File: src/rtl/counter_seq_ctrl.sv
// counter_seq_ctrl: programmable up/down counter sequencer with pause,
// stop, one-cycle terminal-count done pulse and optional auto-reload.
//
// Ports:
//   clk          clock; all state changes on its rising edge
//   rst          synchronous active-high reset
//   start        begin a sequence (honoured in IDLE and DONE only)
//   stop         abort to IDLE, count cleared
//   pause        level; holds the count while high in RUN/PAUSED
//   mode_up      1 = count 0..load_val, 0 = count load_val..0
//   auto_reload  1 = restart automatically at terminal count
//   load_val     terminal/start value
//   count        current count (registered)
//   busy         high in RUN or PAUSED
//   done         one-cycle pulse at terminal count (registered)
//   state        IDLE=0, RUN=1, PAUSED=2, DONE=3
module counter_seq_ctrl #(
   parameter int WIDTH = 8
) (
   input  logic             clk,
   input  logic             rst,
   input  logic             start,
   input  logic             stop,
   input  logic             pause,
   input  logic             mode_up,
   input  logic             auto_reload,
   input  logic [WIDTH-1:0] load_val,
   output logic [WIDTH-1:0] count,
   output logic             busy,
   output logic             done,
   output logic [1:0]       state
);

   typedef enum logic [1:0] {
      S_IDLE   = 2'd0,
      S_RUN    = 2'd1,
      S_PAUSED = 2'd2,
      S_DONE   = 2'd3
   } state_t;

   state_t           r_state;
   logic [WIDTH-1:0] r_count;
   logic [WIDTH-1:0] r_reload;
   logic             r_dir;
   logic             r_reload_en;
   logic             r_done;

   logic [WIDTH-1:0] w_term;
   logic [WIDTH-1:0] w_next;
   logic [WIDTH-1:0] w_restart;
   logic             w_at_term;

   // Terminal is the latched reload when counting up, zero when down.
   assign w_term    = r_dir ? r_reload : '0;
   assign w_at_term = (r_count == w_term);
   assign w_next    = r_dir ? r_count + WIDTH'(1)
                            : r_count - WIDTH'(1);
   assign w_restart = r_dir ? '0 : r_reload;

   always_ff @(posedge clk) begin
      if (rst) begin
         r_state     <= S_IDLE;
         r_count     <= '0;
         r_reload    <= '0;
         r_dir       <= 1'b0;
         r_reload_en <= 1'b0;
         r_done      <= 1'b0;
      end else if (stop) begin
         r_state <= S_IDLE;
         r_count <= '0;
         r_done  <= 1'b0;
      end else begin
         case (r_state)
            S_IDLE, S_DONE: begin
               r_done <= 1'b0;
               if (start) begin
                  r_reload    <= load_val;
                  r_dir       <= mode_up;
                  r_reload_en <= auto_reload;
                  r_count     <= mode_up ? '0 : load_val;
                  r_state     <= S_RUN;
               end
            end
            S_RUN: begin
               if (pause) begin
                  r_state <= S_PAUSED;
                  r_done  <= 1'b0;
               end else if (w_at_term) begin
                  r_done <= 1'b1;
                  // Without reload the terminal value is held in DONE.
                  if (r_reload_en) r_count <= w_restart;
                  else             r_state <= S_DONE;
               end else begin
                  r_count <= w_next;
                  r_done  <= 1'b0;
               end
            end
            S_PAUSED: begin
               r_done <= 1'b0;
               if (!pause) r_state <= S_RUN;
            end
            default: begin
               r_state <= S_IDLE;
               r_done  <= 1'b0;
            end
         endcase
      end
   end

   assign count = r_count;
   assign done  = r_done;
   assign state = r_state;
   assign busy  = (r_state == S_RUN) || (r_state == S_PAUSED);

endmodule

File: config.mk
export PLATFORM = asap7
export DESIGN_NAME = counter_seq_ctrl
export DESIGN_NICKNAME = d
export VERILOG_FILES = /design/src/rtl/counter_seq_ctrl.sv
export SDC_FILE = /design/constraint.sdc
export NUM_CORES = 1
export LEC_CHECK = 0
export ABC_AREA = 0
export BUFFER_PORTS_ARGS = -buffer_cell BUFx4_ASAP7_75t_R
export CAP_MARGIN = 30
export CELL_PAD_IN_SITES_DETAIL_PLACEMENT = 1
export CELL_PAD_IN_SITES_GLOBAL_PLACEMENT = 1
export CORE_MARGIN = 1
export CORE_UTILIZATION = 36
export CORNER = BC
export DETAILED_ROUTE_END_ITERATION = 8
export PLACE_DENSITY = 0.65
export SETUP_SLACK_MARGIN = 5.0
export SLEW_MARGIN = 20
export SYNTH_ARGS = -nofsm -noshare
export SYNTH_HDL_FRONTEND = slang
export SYNTH_SLANG_ARGS = --single-unit
File: constraint.sdc
# times in ps, capacitances in fF
create_clock -name clk -period 313 [get_ports clk]
set_input_delay 46.95 -clock clk [delete_from_list [all_inputs] [get_ports clk]]
set_output_delay 46.95 -clock clk [all_outputs]
set_load 1 [all_outputs]
==> After elaboration in Yosys (flattened, before gate mapping) <==
Index checks and enable logic that the tools add are counted.
{ "classes": {"addsub": 2, "eq_ne": 10, "muxes": 18, "n_bitwise": 1, "n_reduce_logical": 9} }
{ "op_table": {"columns": ["operator", "n"], "rows": [
  ["$mux 8", 8],
  ["$pmux 8 s2", 1],
  ["$mux 2", 5],
  ["$ne 3x3->1 const B", 3],
  ["$add 8x1->8 const B", 1],
  ["$eq 8x8->1", 1],
  ["$reduce_and 4->1", 2],
  ["$sub 8x1->8 const B", 1],
  ["$ne 2x2->1 const B", 3],
  ["$pmux 2 s3", 1],
  ["$eq 2x2->1 const B", 2],
  ["$reduce_or 2->1", 2],
  ["$reduce_and 3->1", 1],
  ["$reduce_or 3->1", 1],
  ["$eq 2x1->1 const B", 1],
  ["$logic_not 2->1", 1],
  ["$mux 1", 2],
  ["$pmux 1 s2", 1],
  ["$reduce_bool 2->1", 1],
  ["$logic_or 1x1->1", 1],
  ["$not 1->1", 1]
]} }
{ "totals": {"regBits": 21, "in_bits": 15, "out_inout_bits": 12, "wordCells": 46} }

==> Logic depth before layout (Yosys ltp) <==
Gate-level depths: netlist of the first run.
{ "logic_depth": {"word_depth": 5, "mapped_depth": 9, "mapped_depth_nobuf": 8} }

==> Worst setup path before layout of the first run <==
OpenSTA, ideal clock, no wires.
{ "synth_timing": {"path_kind": "register to register", "from": "register r_dir", "to": "register r_count[6] (netlist: count[6])", "setup_time_ps": 15.2, "t_arrival_ps": 232.2, "t_required_ps": 297.8, "slack_ps": 65.6, "path_stages_with_launch": 10, "n_path_buf": 1, "period_less_slack_ps": 247.4, "cell_sequence": "DFFHQNx1 BUFx4f INVx2 FAx1 INVx1 AND5x1 AO21x1 XNOR2x2 OA31x2 AO31x2"} }
{ "synth_via": {"elab_chain_cells": 5, "word_cells_on_any_way": 10, "classes_between": "eq/ne (2); mux (7); reduce/logical (1)"} }
{ "synth_lines": {"columns": ["item", "line", "source"], "rows": [
  ["start: declaration", "44", "logic r_dir;"],
  ["start signal: assignment", "78", "r_dir <= mode_up;"],
  ["$mux 8 (on tied branches)", "54, 58", null],
  ["$eq 8x8->1 or $mux 8 (tied branches)", "55, 91", null],
  ["$mux 8", "88", "end else if (w_at_term) begin"],
  ["$mux 8", "85", "if (pause) begin"],
  ["$pmux 8 s2", "73", "case (r_state)"],
  ["end signal: assignment", "80", "r_count <= mode_up ? '0 : load_val;"],
  ["end signal: assignment", "91", "if (r_reload_en) r_count <= w_restart;"],
  ["end signal: assignment", "94", "r_count <= w_next;"],
  ["end: declaration", "42", "logic [WIDTH-1:0] r_count;"]
]} }
Parallel ways exist; a longest one is shown, timed or not. The select of a mux whose other input is x is not followed.
A chain may end at the register's enable or synchronous reset.

==> Worst setup path after layout of the first run <==
Ends and elaborated chain as after synthesis.

==> results of run 1 <==
## state kept, by name, summed over array words and instances (netlist names)
name and flops:
state 2, r_reload_en 1, r_dir 1, count 8, done 1, r_reload 8
## cells by family (layout without fill, tap and decap cells)
family                   count (synthesis)  count (layout)  synth area share
buffers and inverters                   39              57             0.110
flip-flops                              21              21             0.227
AO/OA/AOI/OAI                           66              66             0.318
adder cells (fa/ha/maj)                  1               1           0.00756
XOR/XNOR                                11              11            0.0658
AND/OR/NAND/NOR                         77              77             0.273
## synth_stat cells, types with 5 or more instances
library cell   n  share of area
INVx1         14          0.023
AND4x1         5          0.019
DFFHQNx1      21           0.23
AOI22x1        5          0.027
AO21x1        10          0.032
OA211x2       14          0.060
INVx2          8          0.017
BUFx6f         8          0.043
OR3x1          8          0.026
BUFx2          6          0.016
AND3x1         9          0.029
NAND2x1       21          0.068
AND2x2         9          0.029
OA21x2         5          0.019
XNOR2x2        9          0.053
OR5x1          5          0.022
## per-layer routing
metal | track usage | wire length [um] | up-vias
M1 | - | - | 828
M6 | 0 | 0 | 0
M5 | 0.0161 | 17 | 0
M7 | 0 | 0 | -
M2 | 0.173 | 291 | 1211
M3 | 0.139 | 310 | 101
M4 | 0.0169 | 36 | 21
## worst max-delay path, cell delays in order (launching register included)
cell	delay, ps
DFFHQNx1	64
BUFx6f	27
INVx2	22
FAx1	25
INVx1	20
AND5x1	32
AO21x1	16
XNOR2x2	22
OA31x2	19
AO31x2	16
## how the worst max path moves through the flow
| stage | from | endpoint | slack (ps) | depth (start not counted) |
|---|---|---|---|---|
| after floorplan | r_dir | count[6] | 66 | 9 |
| after global placement | r_dir | count[6] | 44 | 9 |
| after detailed placement | r_dir | count[6] | 39 | 9 |
| after CTS | r_dir | count[6] | 41 | 9 |
| after global routing | r_dir | count[6] | 31 | 9 |
| final | r_dir | count[6] | 38 | 9 |
## where the power goes
part           total [mW]  switching, mW  internal [mW]
Clock              0.0498         0.0326         0.0172
Sequential          0.121         0.0124          0.108
Combinational       0.127         0.0613         0.0652
Total               0.297          0.106          0.191
## cell type report
cell class / count / area, um2 / share of cell area
flip-flops and latches: 21 / 6.12 / 0.202
clock buffers: 4 / 0.292 / 0.00960
well taps: 62 / 1.81 / 0.0595
multi-input cells: 155 / 17.9 / 0.590
repair buffers: 30 / 3.06 / 0.101
inverters: 23 / 1.15 / 0.0379
## metrics by stage
stage | util | instance area [um2] | hold WS [ps] | power, mW
after floorplan | - | 27.0 | 47.9 | 0.231
after global placement | 0.419 | 30.1 | 56.2 | 0.251
after detailed placement | 0.419 | 30.1 | 56.5 | 0.251
after CTS | 0.423 | 30.4 | 25.4 | 0.297
after global routing | 0.423 | 30.4 | 24.9 | 0.306
final | 0.423 | 30.4 | 25.3 | 0.297
==> reports/qor.csv, run 1 <==
stage,metric,value,unit
run_status,outcome,"complete, no violations",
detailed_routing,drt_iter0_markers,68,
final_layout,fillerInstances,466,
placed_design,dpl.cell_count,291,
die,initial_core_util,0.376,
synth,synth.yosys.seq_area_share,0.227,
synth,synth_cell_types,45,
final_layout,final_cells,295,
placed_design,post-place-ws,39.5,ps
die,die_h,10.7,um
sta,fin_crit_sh,0.879,
global_route,grt_pass1_wl,1020,um
final_layout,layout_commonest_cell,BUFx4,
worst_setup_path,cp.required,341,ps
global_route,grt_max_degree,21,
sta,final.setup.tns,0,ps
final_layout,fin_nets,250,
sta,setup_violations,0,
final_layout,final_cell_mix,"BUFx4, NAND2x1, DFFHQNx1, INVx1, OA211x2",
sta,rsz0062_at_grt,no,
clock_network,cts_tree,built,
synth,postSynthAreaPerCell,0.126,um2
die,die_w,10.7,um
synth,synth-main-ff-cell,DFFHQNx1,
synth,syn-num-nets,231,
clock_network,cts_hold_buffers,0,
worst_setup_path,rrSetupSlack,38,ps
worst_setup_path,cp-start-kind,flip-flop,
worst_setup_path,r2r_end,count[6],
die,pin_count,27,
clock_network,clock_path_buffers,2,
synth,synthArstFlopShare,0,
global_route,grt_pass1_vias,1980,
global_route,grt_usage,0.0712,
sta,slew_headroom,0.609,
die,core,71.9,um2
worst_hold_path,worstHoldStart,pause,
clock_network,cts_buffers,3,
worst_setup_path,critical_path_peak_fanout,15,
worst_hold_path,hold_depth,2,
synth,syn_inst,215,
final_layout,drive_gt1_frac,0.433,
detailed_routing,viasPerCell,7.33,
placed_design,dp_hpwl,515,um
sta,slew_viol_final,0,
clock_network,postCtsSetupRepairBufs,0,
worst_setup_path,crit-reg2reg-launch,r_dir,
power_and_ir_drop,powerDensity,9790,nW/um2
worst_hold_path,hold_path.class,primary input to flip-flop,
worst_setup_path,end_kind,flip-flop,
power_and_ir_drop,peakVddDrop,2.37,mV
clock_network,path_clk_slew,27,ps
sta,hold_viol,0,
clock_network,cts_sinks,21,
clock_network,cts_max_level,1,
sta,fin_skew,2.88,ps
synth,synth_warnings,1,
placed_design,portBuffers,26,
final_layout,diodes,0,
worst_setup_path,r2r_cells,9,
power_and_ir_drop,p_leak,19.8,nW
die,die_area,114,um2
sta,setup_ws,37.9,ps
synth,syn_area,27.0,um2
die,core.rowCount,31,
detailed_routing,avgRoutedWirePerCell,2.22,um
detailed_routing,wl,655,um
synth,synth.ff_latch_count,21,
clock_network,clock_latency,35,ps
worst_setup_path,critical_path_arrival,303,ps
global_route,grt-ovfl-total,0,
placed_design,gp_congestion,0.534,
sta,worst_pin_slew,125,ps
clock_network,clock-root-buffer,BUFx2,
detailed_routing,antenna_left,0,
detailed_routing,drc,0,
detailed_routing,drt-pass1-iter-count,4,
worst_hold_path,holdPathEnd,state[0],
flow_run,max-cap-violations,0,
detailed_routing,via_count,2161,
sta,fmax,3640,MHz
sta,layout_min_cycle_time,275,ps
clock_network,cts_resized,0,
final_layout,area_delta_synth_final,12.4,%
worst_setup_path,path_class,flip-flop to flip-flop,
(Power assumes the default switching activity.)
==> inputs of run 2 (changes only) <==
Clock period 313 ps to 357 ps, I/O delays scaled along.
==> run 2 against run 1 <==
  * Final cell count fell by 0.68%
  * Setup slack improved by 42 ps
  * Combinational power fell by 15%
  * Non-clock buffer count fell by 2
  * Maximum frequency fell by 0.88%
  * Power fell by 12%
  * Utilization fell by 0.32 points
  * First-iteration DRC count rose by 2.9%
==> reports/qor.csv, run 2 (synthesis gave the netlist of run 1 again) <==
stage,metric,value,unit
run_status,outcome,"complete, no violations",
sta,slew_viol_final,0,
global_route,grt_usage,0.0708,
sta,setup_violations,0,
sta,fin_skew,3.03,ps
sta,final.setup.tns,0,ps
sta,fin_crit_sh,0.777,
worst_setup_path,rrSetupSlack,79,ps
detailed_routing,viasPerCell,7.27,
sta,worst_pin_slew,124,ps
worst_hold_path,hold_path.class,primary input to flip-flop,
detailed_routing,drc,0,
sta,layout_min_cycle_time,278,ps
die,core.rowCount,31,
final_layout,fin_nets,248,
global_route,grt_max_degree,21,
die,core,71.9,um2
worst_hold_path,holdPathEnd,state[0],
die,die_area,114,um2
global_route,grt_pass1_wl,1010,um
worst_setup_path,end_kind,flip-flop,
worst_setup_path,critical_path_arrival,307,ps
global_route,m4_usage,0.0173,
clock_network,cts_resized,0,
clock_network,clock-root-buffer,BUFx2,
sta,fmax,3600,MHz
worst_setup_path,cp.required,387,ps
final_layout,layout_commonest_cell,BUFx4,
final_layout,final_cells,293,
sta,setup_ws,79.5,ps
detailed_routing,wl,659,um
sta,slew_headroom,0.612,
clock_network,cts_max_level,1,
final_layout,utilization,0.419,
sta,rsz0062_at_grt,no,
clock_network,cts_hold_buffers,0,
global_route,grt_pass1_vias,1968,
die,pin_count,27,
worst_hold_path,worstHoldStart,pause,
placed_design,dpl.cell_count,289,
final_layout,drive_gt1_frac,0.429,
worst_setup_path,path_class,flip-flop to flip-flop,
final_layout,area_delta_synth_final,11.5,%
placed_design,post-place-ws,79.7,ps
placed_design,gp_congestion,0.540,
power_and_ir_drop,power,0.260,mW
worst_setup_path,critical_path_peak_fanout,13,
final_layout,stdcell_area,30.1,um2
clock_network,cts_sinks,21,
power_and_ir_drop,p_leak,19.4,nW
global_route,grt-ovfl-total,0,
detailed_routing,drt-pass1-iter-count,4,
placed_design,portBuffers,26,
detailed_routing,via_count,2129,
power_and_ir_drop,peakVddDrop,2.42,mV
final_layout,multi_input_area,17.9,um2
final_layout,final_cell_mix,"BUFx4, NAND2x1, DFFHQNx1, INVx1, OA211x2",
power_and_ir_drop,powerDensity,8640,nW/um2
die,initial_core_util,0.376,
placed_design,placed_cell_area,29.8,um2
flow_run,max-cap-violations,0,
detailed_routing,drt_iter0_markers,70,
worst_setup_path,r2r_end,count[5],
clock_network,clock_path_buffers,2,
worst_hold_path,hold_depth,2,
final_layout,diodes,0,
placed_design,dp_hpwl,522,um
clock_network,clock_latency,36,ps
sta,hold_viol,0,
die,die_w,10.7,um
sta,fin_hold_ws,32.3,ps
final_layout,final-seq-area,6.12,um2
detailed_routing,antenna_left,0,
clock_network,cts_buffers,3,
clock_network,path_clk_slew,28,ps
clock_network,postCtsSetupRepairBufs,0,
global_route,use_m3,0.135,
global_route,m2_usage,0.178,
final_layout,fillerInstances,482,
detailed_routing,avgRoutedWirePerCell,2.25,um
worst_setup_path,cp-start-kind,flip-flop,
global_route,grt_most_used_layer,M2,
worst_setup_path,r2r_cells,6,
die,die_h,10.7,um
worst_setup_path,crit-reg2reg-launch,r_dir,
clock_network,cts_tree,built,
==> run 2: routing by layer <==
layer,up-vias,routed length [um]
M7,-,0
M6,0,0
M5,0,15
M4,21,46
M3,114,307
M2,1169,289
M1,825,-
==> run 2: critical path: stages, from the launching register on <==
cell and delay (ps):
DFFHQNx1 68, BUFx3 34, OA21x2 21, OR5x1 42
OR5x1 54, NAND2x2 23, AO33x2 24
==> run 2: area by class of cell <==
type	instances	share of cell area
clock buffer	4	0.00968
inverter	23	0.0382
multi-input combinational	155	0.595
sequential	21	0.203
tap	62	0.0600
timing repair buffer	28	0.0939
==> run 2: power breakdown <==
| group | switching, mW | leakage, nW | internal [mW] |
|---|---|---|---|
| Clock | 0.0295 | 0.174 | 0.0151 |
| Combinational | 0.0519 | 15.8 | 0.0565 |
| Sequential | 0.0122 | 3.43 | 0.0951 |
| Total | 0.0936 | 19.4 | 0.167 |
==> run 2: worst max-delay path by stage <==
stage / from / to / slack (ps) / cells after the start
3_3_place_gp: r_dir / count[5] / 83 / 6
3_5_place_dp: r_dir / count[2] / 80 / 6
4_1_cts: r_dir / count[0] / 82 / 6
2_1_floorplan: r_dir / count[6] / 110 / 9
5_1_grt: r_dir / count[0] / 73 / 6
6_report: r_dir / count[5] / 79 / 6
==> inputs of run 3 (changes only) <==
Settings changed: ABC_AREA 0 to 1, PLACE_DENSITY 0.65 to 0.66.
Clock period 357 ps to 280 ps, I/O delays scaled along.
==> run 3 against run 2 <==
  * Worst hold slack worse by 4.8 ps
  * Sequential share of layout area shrank 1.3 points
  * Utilization grew 0.68 points
  * Via count shrank 9.9%
  * Clock skew up 0.12 ps
  * Critical path type unchanged
  * Final cell count rose by 12%
  * Area after synthesis up 3.3%
==> reports/qor.csv, run 3 <==
stage,metric,value,unit
power_and_ir_drop,powerDensity,11800,nW/um2
die,pin_count,27,
clock_network,postCtsSetupRepairBufs,0,
synth,synthArstFlopShare,0,
sta,setup_violations,0,
worst_setup_path,path_class,flip-flop to flip-flop,
power_and_ir_drop,peakVddDrop,2.49,mV
clock_network,cts_sinks,21,
synth,synth.area.top_cells,"DFFHQNx1, NAND2x1, NOR2x1",
detailed_routing,antenna_left,0,
global_route,grt_max_degree,21,
synth,syn_area,27.9,um2
clock_network,cts_hold_buffers,0,
detailed_routing,viasPerCell,5.87,
synth,synth.yosys.seq_area_share,0.219,
synth,postSynthAreaPerCell,0.118,um2
final_layout,layout_commonest_cell,NAND2x1,
sta,slew_headroom,0.604,
die,die_h,10.8,um
detailed_routing,avgRoutedWirePerCell,1.70,um
global_route,grt_usage,0.0632,
final_layout,diodes,0,
sta,fmax,4100,MHz
placed_design,gp_congestion,0.551,
worst_setup_path,rrSetupSlack,36,ps
clock_network,cts_buffers,3,
sta,fin_skew,3.15,ps
flow_run,max-cap-violations,0,
clock_network,clock_latency,35,ps
detailed_routing,drt_iter0_markers,45,
placed_design,dpl.cell_count,323,
power_and_ir_drop,swShare,0.409,
clock_network,cts_tree,built,
final_layout,final_cell_mix,"NAND2x1, INVx1, NOR2x1, BUFx4, DFFHQNx1",
placed_design,dp_hpwl,453,um
detailed_routing,drc,0,
global_route,m4_usage,0.0157,
final_layout,area_delta_synth_final,15.4,%
synth,yosysMostFrequentCell,NAND2x1,
final_layout,multi_input_area,19.3,um2
sta,slew_viol_final,0,
detailed_routing,drt-pass1-iter-count,2,
synth,synth_cell_types,29,
worst_hold_path,hold_path.class,primary input to flip-flop,
final_layout,final_cells,327,
final_layout,stdcell_area,32.2,um2
synth,yosys.area.top_type_share,0.219,
placed_design,portBuffers,26,
sta,worst_pin_slew,127,ps
die,initial_core_util,0.369,
die,core.rowCount,32,
final_layout,fin_nets,280,
die,die_area,117,um2
global_route,grt_pass1_wl,920,um
synth,synth_warnings,1,
power_and_ir_drop,switchingPower,0.155,mW
worst_setup_path,critical_path_peak_fanout,19,
synth,syn_inst,237,
synth,synth-main-ff-cell,DFFHQNx1,
sta,fin_crit_sh,0.870,
clock_network,clock-root-buffer,BUFx2,
worst_setup_path,end_kind,flip-flop,
detailed_routing,wl,555,um
sta,layout_min_cycle_time,244,ps
synth,syn-num-nets,253,
sta,final.setup.tns,0,ps
power_and_ir_drop,p_seq_frac,0.352,
worst_setup_path,cp.required,306,ps
sta,fin_hold_ws,27.5,ps
die,core,75.6,um2
final_layout,fillerInstances,512,
sta,hold_viol,0,
power_and_ir_drop,internal_power,0.224,mW
clock_network,cts_max_level,1,
die,die_w,10.8,um
synth,synth_common_cells,"NAND2x1, INVx1, NOR2x1, DFFHQNx1, AOI21x1",
global_route,grt_most_used_layer,M2,
global_route,m2_usage,0.153,
clock_network,cts_resized,0,
clock_network,clock_path_buffers,2,
worst_setup_path,cp-start-kind,flip-flop,
power_and_ir_drop,p_leak,19.9,nW
run_status,outcome,"complete, no violations",
power_and_ir_drop,p_comb_frac,0.505,
final_layout,drive_gt1_frac,0.285,
power_and_ir_drop,clockPowerShare,0.143,
global_route,use_m3,0.122,
global_route,grt_pass1_vias,1932,
worst_setup_path,critical_path_arrival,270,ps
global_route,grt-ovfl-total,0,
placed_design,placed_cell_area,31.9,um2
synth,yosys.area.top_type,DFFHQNx1,
sta,rsz0062_at_grt,no,
synth,synth.ff_latch_count,21,
final_layout,final-seq-area,6.12,um2
clock_network,path_clk_slew,27,ps
detailed_routing,via_count,1919,
[run 3: layout make-up]
class | count | area share
clock buffers | 4 | 0.00905
inverters | 34 | 0.0471
multi-input cells | 174 | 0.601
flip-flops and latches | 21 | 0.190
well taps | 64 | 0.0579
repair buffers | 30 | 0.0951
[run 3: kinds of logic (layout without fill, tap and decap cells)]
group                      after synthesis  count (layout)  synth area share
AOI/OAI and AO/OA                       65              65             0.262
DFF                                     21              21             0.219
adders and majority gates                1               1           0.00731
xor gates and xnor gates                23              23             0.135
buffers and inverters                   42              68            0.0877
and+or+nand+nor                         85              85             0.289
[run 3: worst max-delay path, cell delays in order, from the launching register on]
cell and delay [ps]:
DFFHQNx1 42, BUFx6f 23, NOR2x1 18, XOR2x2 23, NAND2x1 10, NOR2x1 19
NAND2x1 37, NAND2x1 14, NAND2x1 14, AOI211x1 15, NOR2x1 10
[run 3: final timing paths]
path                 start       end  depth (start not counted)
setup / recovery     r_dir  count[3]                         10
hold / removal        stop      done                          3
setup reg to reg     r_dir  count[3]                         10
hold reg to reg   state[0]  state[0]                          1
[run 3: metrics by stage]
| step | power [mW] | utilization | setup WS [ps] |
|---|---|---|---|
| 2_1_floorplan | 0.302 | - | 57.7 |
| 3_3_place_gp | 0.331 | 0.422 | 38.5 |
| 3_5_place_dp | 0.331 | 0.422 | 40.1 |
| 4_1_cts | 0.383 | 0.426 | 38.2 |
| 5_1_grt | 0.395 | 0.426 | 23.4 |
| 6_report | 0.379 | 0.426 | 36.3 |
[run 3: power by group through the flow]
stage | combinational (mW) | sequential (mW) | clock [mW]
after floorplan | 0.166 | 0.136 | 0
after global placement | 0.193 | 0.138 | 0
after detailed placement | 0.193 | 0.138 | 0
after CTS | 0.193 | 0.134 | 0.0564
after global routing | 0.201 | 0.134 | 0.0593
final | 0.191 | 0.133 | 0.0542
[run 3: per-layer routing]
layer  routed length, um  up-vias  part of all wire
M7                     0        -                 0
M6                     0        0                 0
M5                    13        0             0.023
M4                    23       16             0.041
M3                   259       54              0.47
M2                   258     1049              0.46
M1                     -      800                 -
